**src/rtl/string_edit_ctrl.sv**
```systemverilog
// string_edit_ctrl: turns a strobed 7-bit character stream into an
// 11-character string buffer with delete, enter and tilde-prefix editing,
// and hands the committed string downstream.
//
// Naming: the character strobe and the buffer output are called new_strobe
// and string_buf because the bare names "new" and "string" are reserved words.
//
// Handshake: out_valid is high for the whole SEND state, and the string and len
// are held stable while it is high. A transfer happens on every rising clock
// edge where out_valid and out_ready are both high. out_valid never drops
// without a transfer, except on reset. out_ready has no effect while out_valid
// is low.
module string_edit_ctrl #(
  parameter int         MAX_CHARS  = 11,
  parameter logic [6:0] DEL_CODE   = 7'b0001000,
  parameter logic [6:0] ENTER_CODE = 7'b0010000,
  parameter logic [6:0] TILDE_CODE = 7'b0111111,
  parameter logic [6:0] N_CODE     = 7'b0111011,
  parameter logic [6:0] ENYE_CODE  = 7'b1011101
) (
  input  logic                             clk,
  input  logic                             btn1,
  input  logic                             new_strobe,
  input  logic [6:0]                       char,
  input  logic                             out_ready,
  output logic [7*MAX_CHARS-1:0]           string_buf,
  output logic [$clog2(MAX_CHARS+1)-1:0]   len,
  output logic                             out_valid,
  output logic                             busy,
  output logic                             tilde_pend,
  output logic                             overflow,
  output logic [1:0]                       dbg_state
);

  localparam int             LW      = $clog2(MAX_CHARS + 1);
  localparam logic [LW-1:0]  LEN_MAX = LW'(MAX_CHARS);

  localparam logic [1:0] IDLE  = 2'd0;
  localparam logic [1:0] TILDE = 2'd1;
  localparam logic [1:0] SEND  = 2'd2;

  // Synchronizer and edge detector for the asynchronous strobe.
  logic s1, s2, s3;
  logic acc;

  logic [1:0]    state_r, state_n;
  logic [LW-1:0] len_r;
  logic [LW-1:0] pop_idx;
  logic [6:0]    slots [MAX_CHARS];

  // Decoded buffer actions for the current cycle.
  logic          do_push;
  logic          do_pop;
  logic          do_clear;
  logic          do_ovf;
  logic [6:0]    push_code;
  logic          has_room;
  logic          not_empty;

  assign acc       = s2 & ~s3;
  assign has_room  = (len_r < LEN_MAX);
  assign not_empty = (len_r != '0);
  assign pop_idx   = len_r - LW'(1);

  // Two-flop synchronizer plus one edge flop; acc fires once per strobe level.
  always_ff @(posedge clk or negedge btn1) begin
    if (!btn1) begin
      s1 <= 1'b0;
      s2 <= 1'b0;
      s3 <= 1'b0;
    end else begin
      s1 <= new_strobe;
      s2 <= s1;
      s3 <= s2;
    end
  end

  // Command decode: choose the buffer action and the next state.
  always_comb begin
    state_n   = state_r;
    do_push   = 1'b0;
    do_pop    = 1'b0;
    do_clear  = 1'b0;
    do_ovf    = 1'b0;
    push_code = char;
    case (state_r)
      IDLE: begin
        if (acc && (char != 7'd0)) begin
          if (char == DEL_CODE) begin
            do_pop = not_empty;
          end else if (char == ENTER_CODE) begin
            if (not_empty) state_n = SEND;
          end else if (char == TILDE_CODE) begin
            state_n = TILDE;
          end else begin
            do_push = has_room;
            do_ovf  = ~has_room;
          end
        end
      end
      TILDE: begin
        if (acc && (char != 7'd0)) begin
          // Any command except a repeated tilde consumes the prefix.
          state_n = IDLE;
          if (char == N_CODE) begin
            push_code = ENYE_CODE;
            do_push   = has_room;
            do_ovf    = ~has_room;
          end else if (char == DEL_CODE) begin
            state_n = IDLE;
          end else if (char == TILDE_CODE) begin
            state_n = TILDE;
          end else if (char == ENTER_CODE) begin
            if (not_empty) state_n = SEND;
          end else begin
            do_push = has_room;
            do_ovf  = ~has_room;
          end
        end
      end
      SEND: begin
        // Strobes are dropped here; only the handshake moves us on.
        if (out_ready) begin
          do_clear = 1'b1;
          state_n  = IDLE;
        end
      end
      default: state_n = IDLE;
    endcase
  end

  // State, length and overflow pulse registers.
  always_ff @(posedge clk or negedge btn1) begin
    if (!btn1) begin
      state_r  <= IDLE;
      len_r    <= '0;
      overflow <= 1'b0;
    end else begin
      state_r  <= state_n;
      overflow <= do_ovf;
      if (do_clear)     len_r <= '0;
      else if (do_push) len_r <= len_r + LW'(1);
      else if (do_pop)  len_r <= pop_idx;
    end
  end

  // Character slots: append at len, clear at len-1, wipe all on handoff.
  always_ff @(posedge clk or negedge btn1) begin
    if (!btn1) begin
      for (int i = 0; i < MAX_CHARS; i++) slots[i] <= 7'd0;
    end else begin
      for (int i = 0; i < MAX_CHARS; i++) begin
        if (do_clear)                           slots[i] <= 7'd0;
        else if (do_push && (len_r == LW'(i)))  slots[i] <= push_code;
        else if (do_pop && (pop_idx == LW'(i))) slots[i] <= 7'd0;
      end
    end
  end

  // Character 0 occupies the most significant 7 bits of the string.
  for (genvar g = 0; g < MAX_CHARS; g++) begin : g_pack
    assign string_buf[7*(MAX_CHARS-g)-1 -: 7] = slots[g];
  end

  assign len        = len_r;
  assign out_valid  = (state_r == SEND);
  assign busy       = (state_r == SEND);
  assign tilde_pend = (state_r == TILDE);
  assign dbg_state  = state_r;

endmodule
```
**config.mk**
```make
export PLATFORM = ihp-sg13g2
export DESIGN_NAME = string_edit_ctrl
export DESIGN_NICKNAME = d
export VERILOG_FILES = /design/src/rtl/string_edit_ctrl.sv
export SDC_FILE = /design/constraint.sdc
export NUM_CORES = 1
export LEC_CHECK = 0
export ABC_AREA = 1
export ABC_CLOCK_PERIOD_IN_PS = 2500
export BUFFER_PORTS_ARGS = -buffer_cell sg13g2_buf_1
export CAP_MARGIN = 20
export CORE_UTILIZATION = 50
export CTS_BUF_LIST = sg13g2_buf_8
export CTS_CLUSTER_SIZE = 8
export DETAILED_ROUTE_END_ITERATION = 10
export GPL_ROUTABILITY_DRIVEN = 0
export PLACE_DENSITY = 0.81
export SLEW_MARGIN = 20
export SYNTH_ARGS = -nofsm -noshare
export SYNTH_HDL_FRONTEND = slang
export SYNTH_SLANG_ARGS = --single-unit
```
**constraint.sdc**
```tcl
create_clock -name clk -period 2.5 [get_ports clk]
set_clock_uncertainty 0.2 [all_clocks]
set_input_delay 0.625 -clock clk [delete_from_list [all_inputs] [get_ports clk]]
set_output_delay 0.625 -clock clk [all_outputs]
set_load 0.02 [all_outputs]
```
==> out/metrics.yaml, run 1 <==
routing:
  routed-via-count: 3410
  ant_nets: 0
  wl_metal4_um: 628
  routed_wl_mm: 14.5
  drtIter0Drc: 215
  dr.pass1.iters: 4
  dr_wl_metal3_mm: 6.40
  wire_per_inst_um: 24.4
  drc_errors: 0
  wl_metal2_mm: 7.49
  viasPerCell: 5.74
clock_network:
  cts_num_sinks: 87
  insertion_delay_ps: 230
  cts.root.buffer_cell: "buf_8"
  cts.path.max_buffers: 2
  cts-resized-gates: 0
  htreeDepth: 4
  numCtsBuffers: 17
  clk_pin_slew_worst_paths_ps: 30
  cts_tree: "built"
critical_path:
  reg2regPathDepth: 11
  worstSetupPathType: "in -> reg"
  crit_fanout: 8
  cp.arrival_ps: 1840
  worst_ep_required_time_ps: 2400
  cp-end-kind: "register"
  start_kind: "primary input"
pwr:
  power_density_mw_per_mm2: 453
  vdd_drop_max_uv: 7020
  leakagePower_nw: 385
  finalPower_mw: 3.86
floorplanning:
  nWellTaps: 0
  design.die.area_mm2: 0.0241
  fp.dieW_um: 155
  initial_core_util: 0.515
  die_h_um: 155
  ios: 98
  core_area_mm2: 0.0140
  fp-row-count: 31
finish:
  antenna_cells: 0
  num-fill-cells: 756
  synthToLayoutAreaGrowth_pct: 18.1
  nets: 598
  drive_gt1_frac: 0.109
sta:
  period_share: 0.777
  worst_pin_slew_ps: 377
  rsz0062_at_grt: "false"
  report.final.slew_viol_count: 0
  hold_violations: 0
  max_freq_mhz: 515
  relSlewSlack: 0.850
  setup_viol: 0
  period_minus_slack_ps: 1940
  tns_ps: 0
  drv_fanout: 1
synth:
  yosysTopAreaCell: "dfrbpq_1"
  netlist_top_cells_count: "dfrbpq_1, nand2_1, o21ai_1"
  yosysWarnings: 1
  synth-seq-area-share: 0.591
  synth_area_leaders: "dfrbpq_1, o21ai_1, nand2_1"
  synth_nets: 463
  synth_area_mm2: 0.00722
  synth_top_area_share: 0.591
  ys_types: 22
  synth.avg_cell_area_um2: 16.0
  synth.most_common_cell: "dfrbpq_1"
  ys_ff_latch: 87
  postSynthCellCount: 452
  ys.flop_type: "dfrbpq_1"
min_path:
  min_path_type: "reg -> reg"
  hold_depth: 0
global_routing:
  grt_use_metal3: 0.138
  gr-max-usage-layer: "Metal2"
  grt_max_degree: 17
  grt_use_metal4: 0.000759
  antenna_found_initial: 0
  grt_first_pass_wirelength_mm: 23.1
  use_metal2: 0.212
  grt_pass1_vias: 3526
  grt_usage: 0.0855
  grt_overflow: 0
flow_run:
  drv_cap: 0
outcome:
  status: "finished, violations left"
  violations: "max-fanout violations"
placement:
  dp_hpwl_mm: 11.4
  numPortBuffers: 97
-- worst paths after layout --
check                                    from                    endpoint  slack (ps)
setup / recovery                      char[4]   string_buf[1]$_DFFE_PN0P_         560
hold / removal                   s2$_DFF_PN0_                s3$_DFF_PN0_           8
setup reg to reg           len[0]$_DFFE_PN0P_   string_buf[1]$_DFFE_PN0P_         790
hold reg to reg                  s2$_DFF_PN0_                s3$_DFF_PN0_           8
max in group asynchronous                btn1  string_buf[25]$_DFFE_PN0P_        1110
min in group asynchronous                btn1  string_buf[68]$_DFFE_PN0P_         520
-- cell type report --
type	count	area [um2]	share of cell area
flip-flops and latches	87	4260	0.500
inverters	76	450	0.0528
clock inverters	9	49.0	0.00575
clock buffers	17	401	0.0470
multi-input cells	278	2420	0.284
repair buffers	127	938	0.110
-- worst max-delay path: stages --
cell and delay [ps]:
buf_1 90, inv_1 150, nor3_1 80, nand2_2 50, nand2_1 80, nor2_2 100, nand2_2 140, inv_4 80
buf_1 120, nand2_2 150, inv_2 70, nand2_1 60, o21ai_1 40
-- timing repair --
item,4_1_cts,5_1_grt
setup buffers,0,0
hold endpoints to repair,1,0
hold buffers,1,0
-- state kept, by name, summed over array words and instances, names as in the netlist --
name	cells
s3	1
len	4
s2	1
dbg_state	2
s1	1
overflow	1
string_buf	77
-- metrics by stage --
step                setup WS [ps]  instances   util  hold WS [ps]  cell area, um2
CTS                           571        594  0.609          6.04            8520
finish                        557        594  0.609          8.15            8520
global route                  405        594  0.609          6.60            8520
global placement              421        567  0.575         -15.4            8060
floorplan                     788        452      -         -16.4            7220
detailed placement            339        567  0.575         -10.2            8060
-- placed cells by master, fill, tap and decap left out --
master,n
buf_8,17
xnor2_1,1
nand2_1,76
a22oi_1,1
nand3_1,39
and4_1,1
buf_2,4
inv_1,71
dlygate4sd3_1,1
nand2_2,24
nand2b_1,3
nor3_1,11
nand4_1,1
nor2b_1,3
a21oi_2,1
inv_2,11
nor2_1,21
buf_1,122
o21ai_1,76
a21oi_1,15
inv_4,3
dfrbpq_1,87
nor3_2,1
nor2_2,4
-- cells by family after synthesis --
group	Yosys count	synth area share
AOI/OAI and AO/OA	93	0.118
buffers and inverters	87	0.0737
xor gates and xnor gates	1	0.00201
DFF	87	0.591
and+or+nand+nor	184	0.216
-- metal layers --
| metal | share of wire | up-vias |
|---|---|---|
| Metal1 | - | 1801 |
| Metal3 | 0.44 | 89 |
| Metal4 | 0.043 | 0 |
| Metal2 | 0.52 | 1520 |
| Metal5 | 0 | - |
-- power breakdown --
| part | internal (mW) | switching [mW] | total (mW) |
|---|---|---|---|
| clock | 0.506 | 0.359 | 0.865 |
| combinational | 0.228 | 0.467 | 0.695 |
| sequential | 2.19 | 0.103 | 2.30 |
| total | 2.93 | 0.928 | 3.86 |
(Power assumes the default switching activity.)
==> inputs of run 2 (changes only) <==
--- a/config.mk
+++ b/config.mk
@@ -5,8 +5,8 @@
 export SDC_FILE = /design/constraint.sdc
 export NUM_CORES = 1
 export LEC_CHECK = 0
-export ABC_AREA = 1
-export ABC_CLOCK_PERIOD_IN_PS = 2500
+export ABC_AREA = 0
+export ABC_CLOCK_PERIOD_IN_PS = 1800
 export BUFFER_PORTS_ARGS = -buffer_cell sg13g2_buf_1
 export CAP_MARGIN = 20
 export CORE_UTILIZATION = 50
==> constraint.sdc (replaced) <==
create_clock -name clk -period 1.8 [get_ports clk]
set_clock_uncertainty 0.2 [all_clocks]
set_input_delay 0.45 -clock clk [delete_from_list [all_inputs] [get_ports clk]]
set_output_delay 0.45 -clock clk [all_outputs]
set_load 0.02 [all_outputs]
==> out/metrics.yaml, run 2 <==
finish:
  nets: 615
  largest_reg_flops: 77
  drive_gt1_frac: 0.0720
  antenna_cells: 0
  layout_common_cells: "buf_1, nand2_1, dfrbpq_1"
  layout.cells.most_common: "buf_1"
  num-fill-cells: 766
  synthToLayoutAreaGrowth_pct: 18.9
critical_path:
  cp-end-kind: "register"
  path_cells: "nor2b_1 -> nand2b_1 -> buf_1 -> nor4_1 -> nand2b_1 -> o21ai_1"
  cp_common_cell: "nand2b_1"
  cp_slowest_cell: "nor4_1"
  reg2reg_from: "s2$_DFF_PN0_"
  cpPeakStageDelay_ps: 530
  cp.arrival_ps: 1670
  cp_top_family: "simple AND/OR/NAND/NOR gates"
  worst_ep_required_time_ps: 1700
  start_kind: "register"
  crit_fanout: 7
  cp_num_buf_inv: 1
  worstSetupPathType: "reg -> reg"
  cp-startpoint: "s2$_DFF_PN0_"
pwr:
  vdd_drop_max_uv: 17100
  p_clk_frac: 0.177
  p_comb_frac: 0.249
  seq_power_share: 0.574
  switching_share: 0.273
  p_int_mw: 4.98
  switchingPower_mw: 1.87
  leakagePower_nw: 410
  power_density_mw_per_mm2: 759
routing:
  routed-via-count: 3730
  routed_wl_mm: 16.4
  wire_per_inst_um: 26.9
  drc_errors: 0
  ant_nets: 0
  drtIter0Drc: 240
  dr.pass1.iters: 4
  viasPerCell: 6.10
floorplanning:
  die_h_um: 158
  initial_core_util: 0.512
  design.die.area_mm2: 0.0250
  ios: 98
  core_area_mm2: 0.0148
  fp.dieW_um: 158
  nWellTaps: 0
  fp-row-count: 32
placement:
  numPortBuffers: 97
  dp_hpwl_mm: 13.0
synth:
  synth.most_common_cell: "nand2_1"
  synth_area_leaders: "dfrbpq_1, nand2_1, o21ai_1"
  yosysTopAreaCell: "dfrbpq_1"
  synth-seq-area-share: 0.562
  synth_nets: 455
  ys_ff_latch: 87
  synth.avg_cell_area_um2: 17.1
  postSynthCellCount: 444
  netlist_top_cells_count: "nand2_1, dfrbpq_1, o21ai_1"
  synth_area_mm2: 0.00758
  ys_types: 29
  yosysWarnings: 1
  synth_top_area_share: 0.562
  ys.flop_type: "dfrbpq_1"
global_routing:
  grt_pass1_vias: 3820
  grt_first_pass_wirelength_mm: 25.7
  grt_max_degree: 17
  grt_usage: 0.0915
  grt_overflow: 0
  antenna_found_initial: 0
outcome:
  violations: "max-fanout violations"
  status: "finished, violations left"
sta:
  worst_pin_slew_ps: 621
  relSlewSlack: 0.752
  drv_fanout: 1
  period_minus_slack_ps: 1770
  hold_violations: 0
  rsz0062_at_grt: "true"
  setup_viol: 0
  max_freq_mhz: 566
  period_share: 0.981
  tns_ps: 0
  report.final.slew_viol_count: 0
  hold-worst-slack_ps: 28.2
clock_network:
  numCtsBuffers: 17
  htreeDepth: 4
  clk_pin_slew_worst_paths_ps: 30
  cts_num_sinks: 87
  cts.root.buffer_cell: "buf_8"
  cts.path.max_buffers: 2
  cts_tree: "built"
  cts_setup_buffers: 0
  insertion_delay_ps: 230
flow_run:
  drv_cap: 0
min_path:
  hold_start: "s2$_DFF_PN0_"
  min_path_type: "reg -> reg"
## run 2: changes by cell type after synthesis, moves of 11 or more
| cell | delta |
|---|---|
| nand3_1 | -28 |
| nand2b_1 | +18 |
| o21ai_1 | -18 |
| nor2_1 | +16 |
| a21o_1 | +29 |
| inv_1 | -55 |
| nand2_1 | +15 |
| nor4_1 | +11 |
| nand4_1 | +16 |
| nand2_2 | -24 |
## run 2: path summary, 6_finish.rpt
path	to	slack, ps	cells after the start
hold / removal	s3$_DFF_PN0_	30	0
min in group asynchronous	string_buf[39]$_DFFE_PN0P_	380	1
setup reg to reg	string_buf[76]$_DFFE_PN0P_	30	6
max in group asynchronous	string_buf[19]$_DFFE_PN0P_	690	3
setup / recovery	string_buf[76]$_DFFE_PN0P_	30	6
hold reg to reg	s3$_DFF_PN0_	30	0
## run 2: cell type report
cell class / count / area [um2] / area share
Sequential cell: 87 / 4260 / 0.473
Multi-Input combinational cell: 317 / 2910 / 0.323
Timing Repair Buffer: 173 / 1350 / 0.149
Clock buffer: 17 / 401 / 0.0445
Clock inverter: 9 / 49.0 / 0.00543
Inverter: 8 / 45.4 / 0.00503
## run 2: kinds of logic (layout without fill, tap and decap cells)
| kind of cell | after synthesis | count (layout) | share of synthesized area |
|---|---|---|---|
| flops | 87 | 87 | 0.562 |
| simple gates | 216 | 216 | 0.242 |
| buf+inv | 40 | 207 | 0.0553 |
| compound gates | 101 | 101 | 0.140 |
## run 2: power groups by stage
stage	sequential, mW	combinational (mW)	clock, mW
2_1_floorplan	4.35	0.621	0
6_report	3.93	1.70	1.21
3_3_place_gp	3.94	1.67	0
5_1_grt	3.99	1.87	1.30
3_5_place_dp	3.96	1.72	0
4_1_cts	3.94	1.73	1.23
## run 2: metrics by stage
step,setup WS (ps),util,std cells,power (mW),cell area [um2]
floorplan,133,-,444,4.97,7580
global placement,-33.6,0.577,584,5.61,8540
detailed placement,-84.8,0.577,584,5.69,8540
CTS,88.4,0.608,611,6.90,9000
global route,-47.9,0.609,611,7.17,9010
finish,33.3,0.609,611,6.84,9010
## run 2: what timing repair did
action | 4_1_cts | 5_1_grt
hold endpoints to repair | 1 | 0
hold buffers | 1 | 0
setup endpoints to repair | 0 | 18
gates resized for setup | 0 | 1
## run 2: metal layers
| layer | track usage | wire, um | vias up |
|---|---|---|---|
| Metal3 | 0.143 | 7480 | 117 |
| Metal2 | 0.228 | 8240 | 1702 |
| Metal1 | - | - | 1909 |
| Metal5 | 0 | 19 | - |
| Metal4 | 0.00513 | 675 | 2 |
==> inputs of run 3 (changes only) <==
--- a/config.mk
+++ b/config.mk
@@ -5,8 +5,8 @@
 export SDC_FILE = /design/constraint.sdc
 export NUM_CORES = 1
 export LEC_CHECK = 0
-export ABC_AREA = 0
-export ABC_CLOCK_PERIOD_IN_PS = 1800
+export ABC_AREA = 1
+export ABC_CLOCK_PERIOD_IN_PS = 2100
 export BUFFER_PORTS_ARGS = -buffer_cell sg13g2_buf_1
 export CAP_MARGIN = 20
 export CORE_UTILIZATION = 50
@@ -14,6 +14,7 @@
 export CTS_CLUSTER_SIZE = 8
 export DETAILED_ROUTE_END_ITERATION = 10
 export GPL_ROUTABILITY_DRIVEN = 0
+export HOLD_SLACK_MARGIN = 0.05
 export PLACE_DENSITY = 0.81
 export SLEW_MARGIN = 20
 export SYNTH_ARGS = -nofsm -noshare
==> constraint.sdc (replaced) <==
create_clock -name clk -period 2.1 [get_ports clk]
set_clock_uncertainty 0.2 [all_clocks]
set_input_delay 0.525 -clock clk [delete_from_list [all_inputs] [get_ports clk]]
set_output_delay 0.525 -clock clk [all_outputs]
set_load 0.02 [all_outputs]
==> out/metrics.yaml, run 3 (synthesis results as in run 1) <==
routing:
  ant_nets: 0
  wl_metal4_um: 680
  wire_per_inst_um: 25.7
  dr_wl_metal3_mm: 6.67
  routed-via-count: 3599
  routed_wl_mm: 15.5
  viasPerCell: 5.98
  drc_errors: 0
  drtIter0Drc: 225
  wl_metal2_mm: 8.15
  routed.top_layer: "Metal4"
  dr.pass1.iters: 4
global_routing:
  grt_pass1_vias: 3655
  antenna_found_initial: 0
  grt_overflow: 0
  grt_usage: 0.0894
  grt_first_pass_wirelength_mm: 24.2
  grt_max_degree: 17
sta:
  tns_ps: 0
  hold_violations: 0
  worst_pin_slew_ps: 290
  relSlewSlack: 0.884
  period_share: 0.891
  setup_viol: 0
  rsz0062_at_grt: "false"
  drv_fanout: 1
  max_freq_mhz: 534
  period_minus_slack_ps: 1870
  report.final.slew_viol_count: 0
floorplanning:
  fp.dieW_um: 155
  ios: 98
  fp-row-count: 31
  die_h_um: 155
  core_area_mm2: 0.0140
  nWellTaps: 0
  design.die.area_mm2: 0.0241
  initial_core_util: 0.515
critical_path:
  cp-end-kind: "register"
  cp_num_buf_inv: 5
  crit_fanout: 8
  worst_ep_required_time_ps: 2000
  cp_top_family: "simple AND/OR/NAND/NOR gates"
  worstSetupPathType: "in -> reg"
  cp.arrival_ps: 1780
  start_kind: "primary input"
  cpPeakStageDelay_ps: 180
  cp_slowest_cell: "a21oi_1"
  path_cells: "buf_1 -> inv_2 -> nor2_1 -> nand2_1 -> nor2_2 -> inv_1 -> nor2_1 -> nand2_2 -> inv_4 -> buf_1 -> a21oi_1 -> nand2_2 -> o21ai_1"
placement:
  dpl.cell_count: 574
  numPortBuffers: 97
  dp_hpwl_mm: 12.2
clock_network:
  insertion_delay_ps: 230
  cts_num_sinks: 87
  cts.path.max_buffers: 2
  htreeDepth: 4
  cts_tree: "built"
  cts-resized-gates: 0
  numCtsBuffers: 17
  cts.root.buffer_cell: "buf_8"
  clk_pin_slew_worst_paths_ps: 30
finish:
  drive_gt1_frac: 0.105
  layout_common_cells: "buf_1, dfrbpq_1, nand2_1, o21ai_1, inv_1"
  synthToLayoutAreaGrowth_pct: 19.0
  final_cells: 602
  layout.cells.most_common: "buf_1"
  antenna_cells: 0
  num-fill-cells: 721
  largest_reg_flops: 77
  nets: 606
pwr:
  power_density_mw_per_mm2: 537
  vdd_drop_max_uv: 11100
  leakagePower_nw: 388
flow_run:
  drv_cap: 0
outcome:
  status: "finished, violations left"
  violations: "max-fanout violations"
min_path:
  min_path_type: "reg -> reg"
run 3: stage by stage:
stage                     setup slack (ps)  instance area [um2]  utilization  total power [mW]  hold WS (ps)
after floorplan                        488                 7220            -              3.25         -16.4
after global placement                 105                 8100        0.579              3.57         -15.5
after detailed placement              29.2                 8100        0.579              3.61         -7.40
after CTS                              261                 8590        0.613              4.64          97.5
after global routing                  73.9                 8590        0.613              4.81           111
final                                  228                 8590        0.613              4.61          94.5
run 3: what timing repair did:
item | in CTS | in global routing
setup buffers | 0 | 0
endpoints found under the hold margin | 2 | 0
hold buffers | 2 | 0
run 3: worst register-to-register path, stage by stage (launching register included):
cell and delay (ps):
dfrbpq_1 200, buf_1 140, nand2_2 80, a21oi_1 120, nor3_2 160, nand2_2 160
inv_4 40, buf_2 150, nand2_2 160, inv_2 80, nand2_1 70, o21ai_1 50
run 3: routing by layer:
layer	global-route usage	up-vias
Metal2	0.227	1652
Metal4	0.00228	0
Metal1	-	1817
Metal3	0.139	130
Metal5	0	-
run 3: final timing paths:
check / slack, ps / depth (start not counted) / from / endpoint
worst min register to register: 90 / 2 / string_buf[9]$_DFFE_PN0P_ / string_buf[9]$_DFFE_PN0P_
min in group asynchronous: 360 / 1 / btn1 / string_buf[17]$_DFFE_PN0P_
worst max register to register: 340 / 11 / len[0]$_DFFE_PN0P_ / string_buf[6]$_DFFE_PN0P_
worst min-delay path: 90 / 2 / string_buf[9]$_DFFE_PN0P_ / string_buf[9]$_DFFE_PN0P_
worst max-delay path: 230 / 13 / char[3] / string_buf[44]$_DFFE_PN0P_
max in group asynchronous: 800 / 3 / btn1 / string_buf[13]$_DFFE_PN0P_
run 3: final cells by class:
| cell class | count | area [um2] | area share |
|---|---|---|---|
| timing repair buffer | 135 | 1000 | 0.117 |
| multi-input combinational | 278 | 2420 | 0.282 |
| clock inverter | 9 | 49.0 | 0.00570 |
| inverter | 76 | 450 | 0.0524 |
| sequential | 87 | 4260 | 0.496 |
| clock buffer | 17 | 401 | 0.0467 |
run 3: power by group:
group | switching [mW] | total [mW] | internal [mW]
registers | 0.123 | 2.74 | 2.61
clock network | 0.419 | 1.02 | 0.602
logic | 0.576 | 0.851 | 0.275
